Note: the PDK is modified. The flow below ran on ASAP7 with modified .lib files, in which the cells' delays, pin capacitances and power were randomly rescaled. The results are therefore not those of the original ASAP7. The other PDK files (.lef, .gds, wire RC) are unchanged.

[src/rtl/io_devices.sv]
// Memory-mapped I/O device bank: read-only id word at 0, R/W latches above.
// Define IODEVICES_WRITE_COUNT_EN to expose an accepted-write counter at id 8'hFF.
module io_devices #(
  parameter int NUM_DEVICES = 8,
  parameter int DATA_WIDTH  = 32
) (
  input  logic                  clk,
  input  logic                  reset,
  input  logic [7:0]            device_id,
  input  logic [DATA_WIDTH-1:0] value_in,
  input  logic                  is_write,
  output logic [DATA_WIDTH-1:0] value_out
);

  localparam logic [7:0] NUM_ID = 8'(NUM_DEVICES);
  localparam logic [DATA_WIDTH-1:0] ID_WORD =
    {16'h494F, 8'h00, NUM_ID};

  logic [DATA_WIDTH-1:0] regs [1:NUM_DEVICES-1];
  logic [DATA_WIDTH-1:0] rd_data;
  logic                  hit;

  assign hit = (device_id != 8'h00) && (device_id < NUM_ID);

  always_ff @(posedge clk) begin
    if (reset) begin
      for (int i = 1; i < NUM_DEVICES; i++)
        regs[i] <= '0;
    end else if (is_write) begin
      for (int i = 1; i < NUM_DEVICES; i++)
        if (device_id == 8'(i))
          regs[i] <= value_in;
    end
  end

  always_comb begin
    rd_data = '0;
    for (int i = 1; i < NUM_DEVICES; i++)
      if (device_id == 8'(i))
        rd_data = regs[i];
  end

`ifdef IODEVICES_WRITE_COUNT_EN
  logic [31:0] wr_count;

  // Reset drops a simultaneous write, so it is never counted.
  always_ff @(posedge clk) begin
    if (reset)
      wr_count <= '0;
    else if (is_write && hit)
      wr_count <= wr_count + 32'd1;
  end
`endif

  always_comb begin
    value_out = '0;
    unique case (1'b1)
      (device_id == 8'h00): value_out = ID_WORD;
      hit:                  value_out = rd_data;
`ifdef IODEVICES_WRITE_COUNT_EN
      (device_id == 8'hFF): value_out = wr_count;
`endif
      default:              value_out = '0;
    endcase
  end

endmodule

[config.mk]
export PLATFORM = asap7
export DESIGN_NAME = io_devices
export DESIGN_NICKNAME = d
export VERILOG_FILES = /design/src/rtl/io_devices.sv
export SDC_FILE = /design/constraint.sdc
export NUM_CORES = 1
export LEC_CHECK = 0
export BUFFER_PORTS_ARGS = -buffer_cell BUFx2_ASAP7_75t_R
export CORE_UTILIZATION = 45
export CORNER = WC
export DETAILED_ROUTE_END_ITERATION = 12
export PLACE_DENSITY_LB_ADDON = 0.1
export RECOVER_POWER = 50
export SLEW_MARGIN = 10
export SYNTH_ARGS = -nofsm -noshare
export SYNTH_HDL_FRONTEND = slang
export SYNTH_SLANG_ARGS = --single-unit
export WC_NLDM_LIB_FILES = /design/modified/asap7sc7p5t_AO_RVT_SS_nldm_211120.lib /design/modified/asap7sc7p5t_INVBUF_RVT_SS_nldm_220122.lib /design/modified/asap7sc7p5t_OA_RVT_SS_nldm_211120.lib /design/modified/asap7sc7p5t_SIMPLE_RVT_SS_nldm_211120.lib /design/modified/asap7sc7p5t_SEQ_RVT_SS_nldm_220123.lib
[constraint.sdc]
# times in ps, capacitances in fF
create_clock -name clk -period 730 [get_ports clk]
set_clock_uncertainty 15 [all_clocks]
set_input_delay 146 -clock clk [delete_from_list [all_inputs] [get_ports clk]]
set_output_delay 146 -clock clk [all_outputs]
set_load 5 [all_outputs]
[asap7_excerpts/config.mk]
# From asap7/config.mk (excerpt)
# A value set with ?= is a default, which the design's own settings replace.
export DONT_USE_CELLS          = *x1p*_ASAP7* *xp*_ASAP7*
export DONT_USE_CELLS          += SDF* ICG*
export MIN_ROUTING_LAYER       ?= M2
export MIN_CLK_ROUTING_LAYER   ?= M4
export MAX_ROUTING_LAYER       ?= M7
[asap7_excerpts/tech.lef]
# From asap7/lef/asap7_tech_1x_201209.lef (excerpt)
LAYER M1
  TYPE ROUTING ;
  DIRECTION VERTICAL ;
  PITCH 0.036 ;
  WIDTH 0.018 ;
END M1
LAYER M2
  TYPE ROUTING ;
  DIRECTION HORIZONTAL ;
  WIDTH 0.018 ;
  PITCH 0.045 0.036 ;
END M2
LAYER M3
  TYPE ROUTING ;
  DIRECTION VERTICAL ;
  PITCH 0.036 ;
  WIDTH 0.018 ;
END M3
LAYER M4
  TYPE ROUTING ;
  DIRECTION HORIZONTAL ;
  PITCH 0.048 ;
  WIDTH 0.024 ;
END M4
LAYER M5
  TYPE ROUTING ;
  DIRECTION VERTICAL ;
  PITCH 0.048 ;
  WIDTH 0.024 ;
END M5
LAYER M6
  TYPE ROUTING ;
  DIRECTION HORIZONTAL ;
  PITCH 0.064 ;
  WIDTH 0.032 ;
END M6
LAYER M7
  TYPE ROUTING ;
  DIRECTION VERTICAL ;
  PITCH 0.064 ;
  WIDTH 0.032 ;
  TYPE ROUTING ;
  DIRECTION VERTICAL ;
END M7
# From asap7/lef/asap7sc7p5t_28_R_1x_220121a.lef (excerpt)
SITE asap7sc7p5t
  CLASS CORE ;
  SIZE 0.054 BY 0.270 ;
END asap7sc7p5t
[asap7_excerpts/setRC.tcl]
# From asap7/setRC.tcl (excerpt)
# Resistance in kohm and capacitance in fF, per um of wire. Final timing uses extracted values instead.
set_layer_rc -layer M2 -resistance 4.62311E-02 -capacitance 1.84542E-01
set_layer_rc -layer M3 -resistance 3.63251E-02 -capacitance 1.53955E-01
set_layer_rc -layer M4 -resistance 2.03083E-02 -capacitance 1.89434E-01
set_layer_rc -layer M5 -resistance 1.93005E-02 -capacitance 1.71593E-01
set_layer_rc -layer M6 -resistance 1.18619E-02 -capacitance 1.76146E-01
set_layer_rc -layer M7 -resistance 1.25311E-02 -capacitance 1.47030E-01
set_wire_rc -signal -resistance 3.23151E-02 -capacitance 1.73323E-01
set_wire_rc -clock -resistance 5.13971E-02 -capacitance 1.44549E-01
[asap7_excerpts/modified/cells.lib]
/* modified .lib: these are not the original PDK's values */
/* Excerpt of the modified library that the flow read. It holds, for a selection of cell families,
   the type with the most instances after synthesis of the first run. Some cells of the worst setup
   path after synthesis of the first run are included. Some of that path's arcs have their delay
   table, with only the index points near the path's slews and loads. Of an arc's conditions, only
   those that set its delay on the path are kept. Further tables are examples, with their first few
   index points only. Units and nominal conditions, the same in each file, are given once. Other
   cells, attributes and tables are omitted. */
/* /design/modified/asap7sc7p5t_AO_RVT_SS_nldm_211120.lib (modified) */
library (asap7sc7p5t_AO_RVT_SS_nldm_211120) {
  delay_model : table_lookup;
  capacitive_load_unit (1,ff);
  leakage_power_unit : "1pW";
  time_unit : "1ps";
  voltage_unit : "1V";
  input_threshold_pct_fall : 50;
  input_threshold_pct_rise : 50;
  nom_voltage : 0.63;
  output_threshold_pct_fall : 50;
  output_threshold_pct_rise : 50;
  slew_lower_threshold_pct_fall : 10;
  slew_lower_threshold_pct_rise : 10;
  slew_upper_threshold_pct_fall : 90;
  slew_upper_threshold_pct_rise : 90;
  lu_table_template (delay_template_7x7_x1) {
    variable_1 : input_net_transition;
    variable_2 : total_output_net_capacitance;
  }
  power_lut_template (power_template_7x7_x1) {
    variable_1 : input_transition_time;
    variable_2 : total_output_net_capacitance;
  }
  cell (AO21x1_ASAP7_75t_R) {
    area : 0.08748;
    leakage_power () {
      value : 749.918;
    }
    pin (Y) {
      direction : output;
      function : "(A1 * A2) + (B)";
      internal_power () {
        related_pin : "B";
        when : "(!A1 * !A2)";
        rise_power (power_template_7x7_x1) {
          index_1 ("5, 10");
          index_2 ("0.72, 1.44");
          values ( \
            "0.0982552, 0.101478", \
            "0.0954091, 0.098757" \
          );
        }
      }
    }
    pin (A1) {
      direction : input;
      capacitance : 0.545376;
    }
    pin (A2) {
      direction : input;
      capacitance : 0.559947;
    }
    pin (B) {
      direction : input;
      capacitance : 0.560889;
    }
  }
  cell (AO221x1_ASAP7_75t_R) {
    area : 0.1458;
    pin (Y) {
      direction : output;
      function : "(A1 * A2) + (B1 * B2) + (C)";
      timing () {
        related_pin : "B1";
        timing_sense : positive_unate;
        timing_type : combinational;
        when : "(A1 * !A2 * B2 * !C)";
        cell_rise (delay_template_7x7_x1) {
          index_1 ("20, 40");
          index_2 ("1.44, 2.88, 5.76");
          values ( \
            "55.7366, 68.7341, 92.8039", \
            "64.1963, 77.1624, 101.28" \
          );
        }
      }
    }
    pin (A1) {
      direction : input;
      capacitance : 0.463384;
    }
    pin (A2) {
      direction : input;
      capacitance : 0.428948;
    }
    pin (B1) {
      direction : input;
      capacitance : 0.512675;
    }
    pin (B2) {
      direction : input;
      capacitance : 0.478125;
    }
    pin (C) {
      direction : input;
      capacitance : 0.474769;
    }
  }
  cell (AO32x1_ASAP7_75t_R) {
    area : 0.11664;
    pin (Y) {
      direction : output;
      function : "(A1 * A2 * A3) + (B1 * B2)";
      timing () {
        related_pin : "B2";
        timing_sense : positive_unate;
        timing_type : combinational;
        when : "(A1 * A2 * !A3 * B1)";
        cell_rise (delay_template_7x7_x1) {
          index_1 ("40, 80, 160");
          index_2 ("0.72, 1.44");
          values ( \
            "52.7058, 60.4873", \
            "62.9749, 70.9992", \
            "78.0467, 86.5468" \
          );
        }
      }
    }
    pin (A1) {
      direction : input;
      capacitance : 0.494997;
    }
    pin (A2) {
      direction : input;
      capacitance : 0.405825;
    }
    pin (A3) {
      direction : input;
      capacitance : 0.457023;
    }
    pin (B1) {
      direction : input;
      capacitance : 0.440316;
    }
    pin (B2) {
      direction : input;
      capacitance : 0.39548;
    }
  }
}
/* /design/modified/asap7sc7p5t_INVBUF_RVT_SS_nldm_220122.lib (modified) */
library (asap7sc7p5t_INVBUF_RVT_SS_nldm_211120) {
  lu_table_template (delay_template_7x7_x1) {
    variable_1 : input_net_transition;
    variable_2 : total_output_net_capacitance;
  }
  cell (BUFx2_ASAP7_75t_R) {
    area : 0.0729;
    leakage_power () {
      value : 961.809;
    }
    pin (Y) {
      direction : output;
      function : "A";
      timing () {
        related_pin : "A";
        timing_sense : positive_unate;
        timing_type : combinational;
        cell_rise (delay_template_7x7_x1) {
          index_1 ("80, 160, 320");
          index_2 ("1.44, 2.88, 5.76, 11.52");
          values ( \
            "56.2722, 62.8038, 74.5702, 97.055", \
            "73.117, 80.0482, 91.904, 114.524", \
            "95.8076, 103.644, 116.209, 138.53" \
          );
        }
      }
    }
    pin (A) {
      direction : input;
      capacitance : 0.511565;
    }
  }
  cell (BUFx3_ASAP7_75t_R) {
    area : 0.08748;
    pin (Y) {
      direction : output;
      function : "A";
      timing () {
        related_pin : "A";
        timing_sense : positive_unate;
        timing_type : combinational;
        cell_fall (delay_template_7x7_x1) {
          index_1 ("20, 40");
          index_2 ("2.88, 5.76, 11.52");
          values ( \
            "40.1716, 46.9565, 58.9573", \
            "48.484, 55.2944, 67.2904" \
          );
        }
      }
    }
    pin (A) {
      direction : input;
      capacitance : 0.593584;
    }
  }
  cell (INVx1_ASAP7_75t_R) {
    area : 0.04374;
    leakage_power () {
      value : 445.51;
    }
    pin (Y) {
      direction : output;
      function : "!A";
      timing () {
        related_pin : "A";
        timing_sense : negative_unate;
        timing_type : combinational;
        cell_rise (delay_template_7x7_x1) {
          index_1 ("5, 10, 20");
          index_2 ("0.72, 1.44");
          values ( \
            "11.3271, 16.6706", \
            "13.3443, 18.7246", \
            "17.3394, 22.8328" \
          );
        }
      }
    }
    pin (A) {
      direction : input;
      capacitance : 0.833423;
    }
  }
}
/* /design/modified/asap7sc7p5t_OA_RVT_SS_nldm_211120.lib (modified) */
library (asap7sc7p5t_OA_RVT_SS_nldm_211120) {
  lu_table_template (delay_template_7x7_x1) {
    variable_1 : input_net_transition;
    variable_2 : total_output_net_capacitance;
  }
  power_lut_template (power_template_7x7_x1) {
    variable_1 : input_transition_time;
    variable_2 : total_output_net_capacitance;
  }
  cell (OA21x2_ASAP7_75t_R) {
    area : 0.10206;
    leakage_power () {
      value : 1996.54;
    }
    pin (Y) {
      direction : output;
      function : "(A1 * B) + (A2 * B)";
      timing () {
        related_pin : "A1";
        timing_sense : positive_unate;
        timing_type : combinational;
        cell_rise (delay_template_7x7_x1) {
          index_1 ("5, 10, 20");
          index_2 ("1.44, 2.88, 5.76");
          values ( \
            "39.2565, 46.7993, 59.9646", \
            "41.2469, 48.8002, 61.9697", \
            "45.7349, 53.2522, 66.4317" \
          );
        }
      }
      internal_power () {
        related_pin : "B";
        when : "(!A1 * A2)";
        rise_power (power_template_7x7_x1) {
          index_1 ("5, 10, 20");
          index_2 ("1.44, 2.88, 5.76");
          values ( \
            "0.101864, 0.106339, 0.110508", \
            "0.100439, 0.104756, 0.108997", \
            "0.0980315, 0.101941, 0.106176" \
          );
        }
      }
    }
    pin (A1) {
      direction : input;
      capacitance : 0.507875;
    }
    pin (A2) {
      direction : input;
      capacitance : 0.537495;
    }
    pin (B) {
      direction : input;
      capacitance : 0.526292;
    }
  }
}
/* /design/modified/asap7sc7p5t_SIMPLE_RVT_SS_nldm_211120.lib (modified) */
library (asap7sc7p5t_SIMPLE_RVT_SS_nldm_211120) {
  lu_table_template (delay_template_7x7_x1) {
    variable_1 : input_net_transition;
    variable_2 : total_output_net_capacitance;
  }
  cell (AND3x1_ASAP7_75t_R) {
    area : 0.08748;
    leakage_power () {
      value : 1070.54;
    }
    pin (Y) {
      direction : output;
      function : "(A * B * C)";
      timing () {
        related_pin : "A";
        timing_sense : positive_unate;
        timing_type : combinational;
        cell_rise (delay_template_7x7_x1) {
          index_1 ("5, 10");
          index_2 ("0.72, 1.44");
          values ( \
            "24.5959, 29.0702", \
            "25.5243, 29.9723" \
          );
        }
      }
    }
    pin (A) {
      direction : input;
      capacitance : 0.532208;
    }
    pin (B) {
      direction : input;
      capacitance : 0.495799;
    }
    pin (C) {
      direction : input;
      capacitance : 0.495033;
    }
  }
  cell (NAND2x1_ASAP7_75t_R) {
    area : 0.08748;
    leakage_power () {
      value : 581.343;
    }
    pin (Y) {
      direction : output;
      function : "(!A) + (!B)";
      timing () {
        related_pin : "A";
        timing_sense : negative_unate;
        timing_type : combinational;
        cell_rise (delay_template_7x7_x1) {
          index_1 ("5, 10, 20");
          index_2 ("0.72, 1.44, 2.88");
          values ( \
            "10.5673, 13.9181, 20.4784", \
            "11.7281, 15.1076, 21.6952", \
            "14.2255, 17.5846, 24.1723" \
          );
        }
      }
    }
    pin (A) {
      direction : input;
      capacitance : 0.869405;
    }
    pin (B) {
      direction : input;
      capacitance : 0.868977;
    }
  }
  cell (NOR2x1_ASAP7_75t_R) {
    area : 0.08748;
    pin (Y) {
      direction : output;
      function : "(!A * !B)";
      timing () {
        related_pin : "B";
        timing_sense : negative_unate;
        timing_type : combinational;
        cell_rise (delay_template_7x7_x1) {
          index_1 ("20, 40");
          index_2 ("1.44, 2.88, 5.76");
          values ( \
            "27.6212, 39.8074, 63.6913", \
            "34.9205, 48.0484, 71.9108" \
          );
        }
      }
    }
    pin (A) {
      direction : input;
      capacitance : 1.30688;
    }
    pin (B) {
      direction : input;
      capacitance : 1.32836;
    }
  }
  cell (NOR3x1_ASAP7_75t_R) {
    area : 0.16038;
    leakage_power () {
      value : 1111.77;
    }
    pin (Y) {
      direction : output;
      function : "(!A * !B * !C)";
    }
    pin (A) {
      direction : input;
      capacitance : 1.71894;
    }
    pin (B) {
      direction : input;
      capacitance : 1.66626;
    }
    pin (C) {
      direction : input;
      capacitance : 1.60355;
    }
  }
  cell (OR3x1_ASAP7_75t_R) {
    area : 0.08748;
    leakage_power () {
      value : 841.218;
    }
    pin (Y) {
      direction : output;
      function : "(A) + (B) + (C)";
    }
    pin (A) {
      direction : input;
      capacitance : 0.565654;
    }
    pin (B) {
      direction : input;
      capacitance : 0.52623;
    }
    pin (C) {
      direction : input;
      capacitance : 0.526767;
    }
  }
  cell (OR5x1_ASAP7_75t_R) {
    area : 0.11664;
    pin (Y) {
      direction : output;
      function : "(A) + (B) + (C) + (D) + (E)";
      timing () {
        related_pin : "E";
        timing_sense : positive_unate;
        timing_type : combinational;
        cell_fall (delay_template_7x7_x1) {
          index_1 ("5, 10");
          index_2 ("0.72, 1.44, 2.88");
          values ( \
            "89.0054, 97.9399, 112.045", \
            "90.4705, 99.4088, 113.52" \
          );
        }
      }
    }
    pin (A) {
      direction : input;
      capacitance : 0.49755;
    }
    pin (B) {
      direction : input;
      capacitance : 0.447781;
    }
    pin (C) {
      direction : input;
      capacitance : 0.44619;
    }
    pin (D) {
      direction : input;
      capacitance : 0.447508;
    }
    pin (E) {
      direction : input;
      capacitance : 0.48582;
    }
  }
}
/* /design/modified/asap7sc7p5t_SEQ_RVT_SS_nldm_220123.lib (modified) */
library (asap7sc7p5t_SEQ_RVT_SS_nldm_220123) {
  lu_table_template (delay_template_7x7) {
    variable_1 : input_net_transition;
    variable_2 : total_output_net_capacitance;
  }
  power_lut_template (passive_power_template_7x1) {
    variable_1 : input_transition_time;
  }
  cell (DFFHQNx1_ASAP7_75t_R) {
    area : 0.2916;
    leakage_power () {
      value : 2046.36;
    }
    pin (QN) {
      direction : output;
      function : "IQN";
      timing () {
        related_pin : "CLK";
        timing_sense : non_unate;
        timing_type : rising_edge;
        cell_rise (delay_template_7x7) {
          index_1 ("5, 10");
          index_2 ("0.72, 1.44, 2.88");
          values ( \
            "85.4279, 94.903, 110.418", \
            "87.6686, 97.1373, 112.66" \
          );
        }
      }
    }
    pin (CLK) {
      direction : input;
      capacitance : 0.41984;
      internal_power () {
        when : "(!D * !QN)";
        fall_power (passive_power_template_7x1) {
          index_1 ("5, 10, 20");
          values ( \
            "0.564128, 0.561499, 0.556377" \
          );
        }
      }
    }
    pin (D) {
      direction : input;
      capacitance : 0.493242;
    }
    ff (IQN,IQNN) {
      clocked_on : "CLK";
      next_state : "!D";
    }
  }
}
(results with the modified .lib)
# --- Use of the excerpt's cells after synthesis of the first run ---
synth_cells_by_type:
  columns: ["cell_type", "count", "total_area_um2"]
  rows:
  - ["DFFHQNx1", 224, 65.318]
  - ["AO21x1", 178, 15.571]
  - ["INVx1", 129, 5.642]
  - ["BUFx2", 88, 6.415]
  - ["OA21x2", 87, 8.879]
  - ["AND3x1", 52, 4.549]
  - ["NAND2x1", 37, 3.237]
  - ["AO32x1", 36, 4.199]
  - ["NOR3x1", 32, 5.132]
  - ["NOR2x1", 27, 2.362]
  - ["OR3x1", 20, 1.750]
  - ["BUFx3", 11, 0.962]
  - ["AO221x1", 8, 1.166]
  - ["OR5x1", 1, 0.117]
  - ["types not in the excerpt (18)", 258, 31.814]
  - ["all cells", 1188, 157.114]

# --- Cell delays on the worst setup path before layout of the first run ---
# OpenSTA, ideal clock, no wires.
synth_path_start:
  kind: "input to output"
  input_arrival_ps: 146.0
synth_arcs:
  columns: ["cell_type", "pins", "edge_in_out", "input_slew_ps", "load_fF", "cell_delay_ps", "out_arrival_ps"]
  rows:
  - ["OR5x1", "E to Y", "fall to fall", 0.0, 0.59, 86.0, 232.0]
  - ["BUFx3", "A to Y", "fall to fall", 31.2, 6.30, 52.8, 284.7]
  - ["NOR2x1", "B to Y", "fall to rise", 34.0, 5.10, 64.0, 348.7]
  - ["BUFx2", "A to Y", "rise to rise", 103.6, 4.40, 74.1, 422.8]
  - ["AO32x1", "B2 to Y", "rise to rise", 47.2, 0.51, 52.3, 475.1]
  - ["AO221x1", "B1 to Y", "rise to rise", 24.7, 5.00, 88.4, 563.6]
synth_capture:
  arrival_ps: 563.6
  required_time_ps: 569.0
  setup_slack_ps: 5.4

(results with the modified .lib)
==> flow_summary.yaml, run 1 <==
layout:
  reg_top3: "regs x224"
  final_area_um2: 179
  syn2layout_area_growth_pct: 14.2
  top_register: "regs"
  drive_above_1_share_pct: 37.8
  nets: 1389
  fin_util_pct: 52.5
  instances_no_fill: 1498
  layout_commonest_cell: "DFFHQNx1"
  largest_register_ffs: 224
  layout_common_cells: "DFFHQNx1 (224), AO21x1 (178), BUFx2 (150), INVx1 (131), OA21x2 (87)"
  antennaDiodeCount: 0
logic_synthesis:
  synth_top_cell_by_area: "DFFHQNx1"
  syn_inst: 1188
  synthDistinctLibCells: 32
  yosysTopAreaCellShare_pct: 41.6
  ys_top_cells_by_area: "DFFHQNx1 (42%), AO21x1 (9.9%), OAI21x1 (6.1%)"
  synth_seq_cells: 224
  avgSynthCellArea_um2: 0.132
  synth_seq_area_share_pct: 41.6
  ys_warn_count: 2
  syn-cell-area_um2: 157
  synth_nets: 1231
timing:
  setup_violations: 32
  hold_ws_ps: 10.9
  drv_slew: 58
  hold_viol: 0
  setup_slack_ps: -62.1
  slew_headroom_pct: -7.15
  fin_tns_setup_ps: -1264
  worst_slew_pin_slew_ps: 343
  rsz0062_at_grt: "true"
  fin_crit_sh_pct: 109
  fin_crit_ps: 792
  clock.fmax_mhz: 1260
pwr:
  seqPwrFrac_pct: 57.2
  p_leak_nw: 1730
  switching_share_pct: 19.7
  p_per_area_mw_per_mm2: 3500
  p_switching_uw: 124
  irDropWorstVdd_uv: 1240
  combPwrFrac_pct: 6.4
  power_uw: 627
  power.share.clock_pct: 36.5
  p_int_uw: 502
floorplan:
  num_rows: 68
  die_w_um: 20.7
  start_util_pct: 45.9
  io-pin-count: 75
  dieArea_um2: 428
  die_h_um: 20.7
  core_um2: 342
status:
  status: "complete, but fails checks"
  failed_checks: "slew limit, setup timing"
critical_path:
  crit_slowest_cell: "OR5x2"
  crit_type: "in -> out"
  worstReg2RegStart: "regs[0][190]"
  cp.required_ps: 569
  crit_start: "device_id[4]"
  crit_fanout: 5
  crit_path_end_kind: "output port"
  cp_cell_sequence: "BUFx2 -> OR5x2 -> BUFx6f -> OR3x1 -> BUFx6f -> OAI22x1 -> OR3x1 -> BUFx3"
  path_delay_family: "simple AND/OR/NAND/NOR gates"
  path_buf_inv: 4
  cp-start-kind: "input pin"
  slowest_delay_ps: 146
  arrival_ps: 631
placed_design:
  place.port_buffers: 74
  dp_cells: 1397
  gp_congestion: 0.560
  dpl_cell_area_um2: 168
  dp_slack_ps: -100
  dp_hpwl_mm: 2.80
route:
  post-route-drc-count: 0
  wl_mm: 4.35
  vias: 12500
  drt_iter0_markers: 264
  firstDrtPassIters: 4
  vias_per_cell: 8.37
  drt-wirelength-per-cell_um: 2.91
  drtAntennaViolNets: 0
global_routing:
  grt_first_pass_wirelength_mm: 6.37
  first_global_vias: 10700
  grt_overflow_total: 0
  grt_usage_pct: 11.9
  grt_start_max_net_pins: 50
clocking:
  clockBufferDepth: 3
  cts-root-buf: "BUFx4"
  cts.clk_slew.worst_paths_ps: 28
  clock-sinks: 224
  cts_tree: "built"
  cts.htree.levels: 1
  clk_latency_ps: 184
  cts_made_buffers: 28
hold_path:
  worstHoldStart: "value_in[22]"
  hold_class: "in -> reg"
job:
  maxCapViolCount: 0
## worst reg2reg max path: stages, from the launching register on
cell	delay, ps
DFFHQNx1	99
INVx1	26
BUFx3	37
BUFx2	34
BUFx2	35
BUFx2	35
BUFx2	34
BUFx2	34
BUFx2	34
BUFx2	33
BUFx2	34
BUFx2	34
BUFx2	35
BUFx2	35
BUFx2	35
BUFx2	34
AND3x1	18
AO21x1	43
## per-layer routing
metal	wire length (um)	track usage, %	vias up	share of wire, %
M2	1740	29.6	7109	40
M3	2090	23.9	795	48
M7	0	0	-	0
M1	-	-	4530	-
M6	0	0	0	0
M5	90	1.76	0	2.1
M4	438	2.63	102	10
## logic make-up after synthesis
kind of cell | after synthesis | synth area share (%)
AO/OA/AOI/OAI | 515 | 35.4
buffers and inverters | 242 | 9.95
flip-flops | 224 | 41.6
AND/OR/NAND/NOR | 207 | 13.1
## power groups by stage
stage / clock network (mW) / logic [mW] / registers [mW]
detailed placement: 0 / 0.0364 / 0.372
finish: 0.229 / 0.0399 / 0.359
global placement: 0 / 0.0364 / 0.372
CTS: 0.230 / 0.0380 / 0.359
global route: 0.241 / 0.0412 / 0.358
floorplan: 0 / 0.0213 / 0.372
## Yosys cell counts
| library cell | count |
|---|---|
| OAI21x1 | 82 |
| OR5x1 | 1 |
| DFFHQNx1 | 224 |
| NOR3x1 | 32 |
| BUFx6f | 4 |
| INVx1 | 129 |
| AO22x1 | 4 |
| OA222x2 | 14 |
| AOI22x1 | 2 |
| OA211x2 | 76 |
| OA21x2 | 87 |
| AND3x1 | 52 |
| AO32x1 | 36 |
| OR4x1 | 2 |
| OA22x2 | 6 |
| OA33x2 | 2 |
| AND2x2 | 25 |
| OR2x2 | 10 |
| BUFx4 | 1 |
| NAND2x1 | 37 |
| AO222x2 | 2 |
| AO221x1 | 8 |
| OAI22x1 | 18 |
| OR3x1 | 20 |
| BUFx3 | 11 |
| BUFx12f | 6 |
| NOR2x1 | 27 |
| AO21x1 | 178 |
| BUFx5 | 2 |
| BUFx4f | 1 |
| BUFx2 | 88 |
| AND4x1 | 1 |
## final timing paths
check        depth (start not counted)       endpoint  slack [ps]
max reg2reg                         17   regs[0][190]          46
max                                  8  value_out[23]         -62
min reg2reg                          2   regs[0][139]         116
min                                  2   regs[0][214]          11
## what timing repair did
action / in CTS / in global routing
hold endpoints to repair: 9 / 112
gates resized for setup: 75 / 17
pin swaps: 28 / 21
gates cloned: 2 / 1
endpoints found under the setup margin: 32 / 33
hold buffers: 5 / 21
setup buffers: 25 / 3
## final cells by class
cell class / instances / area [um2]
sequential: 224 / 65.3
inverter: 129 / 5.72
tap: 136 / 3.97
multi-input combinational: 724 / 76.9
clock buffer: 41 / 5.99
fill: 1814 / 163
timing repair buffer: 239 / 21.3
clock inverter: 5 / 0.219
No activity file was read; power rests on OpenSTA's default activity.
==> run 2: changes to the inputs <==
SKIP_CTS_REPAIR_TIMING = 1   (was not set)
(results with the modified .lib)
==> run 2 against run 1 <==
- the run ends with setup timing unresolved
- sequential power is essentially flat
- global-route usage shrank 0.16 points
- via count shrank 2.2%
- sequential share of layout area grew 0.16 points
- worst hold slack lost 1.2 ps
- non-clock buffer count shrank 18
- final cell count shrank 1.3%
- routed wire length shrank 1.2%
- worst setup slack gained 0.18 ps
- power is essentially flat
- die area is the same
- combinational power is essentially flat
==> flow_summary.yaml, run 2 (synthesized netlist as in run 1, its figures left out) <==
timing:
  fin_crit_sh_pct: 108
  setup_slack_ps: -61.9
  drv_slew: 0
  fin_crit_ps: 792
  hold_viol: 0
  rsz0062_at_grt: "true"
  hold_ws_ps: 9.71
  setup_violations: 32
  clock.fmax_mhz: 1260
  fin_tns_setup_ps: -1269
  slew_headroom_pct: 22.9
  worst_slew_pin_slew_ps: 247
critical_path:
  crit_path_end_kind: "output port"
  crit_fanout: 6
  cp_common_cell: "BUFx3"
  arrival_ps: 631
  cp-start-kind: "input pin"
  path_buf_inv: 3
  cp_cell_sequence: "BUFx2 -> OR5x1 -> NOR2x1 -> BUFx3 -> AND2x6 -> OA211x2 -> OR4x1 -> BUFx3"
  path_delay_family: "simple AND/OR/NAND/NOR gates"
  crit_slowest_cell: "OR5x1"
  cp.required_ps: 569
  slowest_delay_ps: 85
  crit_type: "in -> out"
placed_design:
  gp_congestion: 0.560
  dp_hpwl_mm: 2.80
  place.port_buffers: 74
  dpl_cell_area_um2: 168
  dp_slack_ps: -100
  dp_cells: 1397
global_routing:
  grt_start_max_net_pins: 50
  first_global_vias: 10500
  grt_usage_pct: 11.8
  grt_first_pass_wirelength_mm: 6.28
  grt_overflow_total: 0
job:
  maxCapViolCount: 0
route:
  post-route-drc-count: 0
  route.m4.wl_um: 407
  drt-wirelength-per-cell_um: 2.91
  wl_m3_mm: 2.06
  routed.top_layer: "M5"
  vias_per_cell: 8.29
  drt_iter0_markers: 286
  wl_mm: 4.30
  firstDrtPassIters: 4
  vias: 12300
  drtAntennaViolNets: 0
  wl_m2_mm: 1.75
layout:
  top_register: "regs"
  fin_util_pct: 52.2
  layout_commonest_cell: "DFFHQNx1"
  antennaDiodeCount: 0
  instances_no_fill: 1479
  syn2layout_area_growth_pct: 13.7
  layout_common_cells: "DFFHQNx1 (224), AO21x1 (178), INVx1 (132), BUFx2 (131), OA21x2 (87)"
  nets: 1370
  reg_top3: "regs x224"
  drive_above_1_share_pct: 36.8
  final_area_um2: 179
  fill_cells: 1813
  largest_register_ffs: 224
floorplan:
  io-pin-count: 75
  dieArea_um2: 428
  start_util_pct: 45.9
  die_h_um: 20.7
  num_rows: 68
  core_um2: 342
  die_w_um: 20.7
pwr:
  power_uw: 627
  irDropWorstVdd_uv: 1220
  p_leak_nw: 1720
  p_per_area_mw_per_mm2: 3510
clocking:
  cts.htree.levels: 1
  cts_made_buffers: 28
  clock-sinks: 224
  cts-root-buf: "BUFx4"
  cts.clk_slew.worst_paths_ps: 29
  clockBufferDepth: 3
  clk_latency_ps: 184
  cts_tree: "built"
status:
  failed_checks: "setup timing"
  status: "complete, but fails checks"
hold_path:
  hold_class: "in -> reg"
[run 2: cell count changes in the layout (fill, tap and decap cells not counted), sizes merged]
cell,previous run,this run
BUF,280,262
NAND2,38,37
[run 2: where the power goes]
group,switching [mW],internal (mW)
sequential,0.000335,0.358
combinational,0.0257,0.0128
clock,0.0975,0.131
total,0.124,0.502
[run 2: worst paths after layout]
check / startpoint / cells past startpoint / to / slack [ps]
setup / recovery: device_id[3] / 8 / value_out[24] / -62
hold / removal: value_in[22] / 2 / regs[0][214] / 10
setup reg to reg: regs[0][137] / 3 / regs[0][137] / 453
hold reg to reg: regs[0][139] / 2 / regs[0][139] / 115
[run 2: worst reg2reg max path: stages (launching register included)]
cell      delay, ps
DFFHQNx1        112
BUFx2            53
OAI21x1          24
OA21x2           53
[run 2: final cells by class]
| class | instances | area (um2) | area share, % |
|---|---|---|---|
| Multi-Input combinational cell | 723 | 76.8 | 43.0 |
| Clock buffer | 41 | 5.99 | 3.35 |
| Tap cell | 136 | 3.97 | 2.22 |
| Inverter | 129 | 5.70 | 3.19 |
| Sequential cell | 224 | 65.3 | 36.6 |
| Timing Repair Buffer | 221 | 20.7 | 11.6 |
| Clock inverter | 5 | 0.219 | 0.122 |
[run 2: routing by layer]
metal,up-vias,global-route usage (%)
M3,755,23.8
M1,4491,-
M6,0,0
M5,0,1.70
M7,-,0
M2,6921,29.0
M4,94,2.63
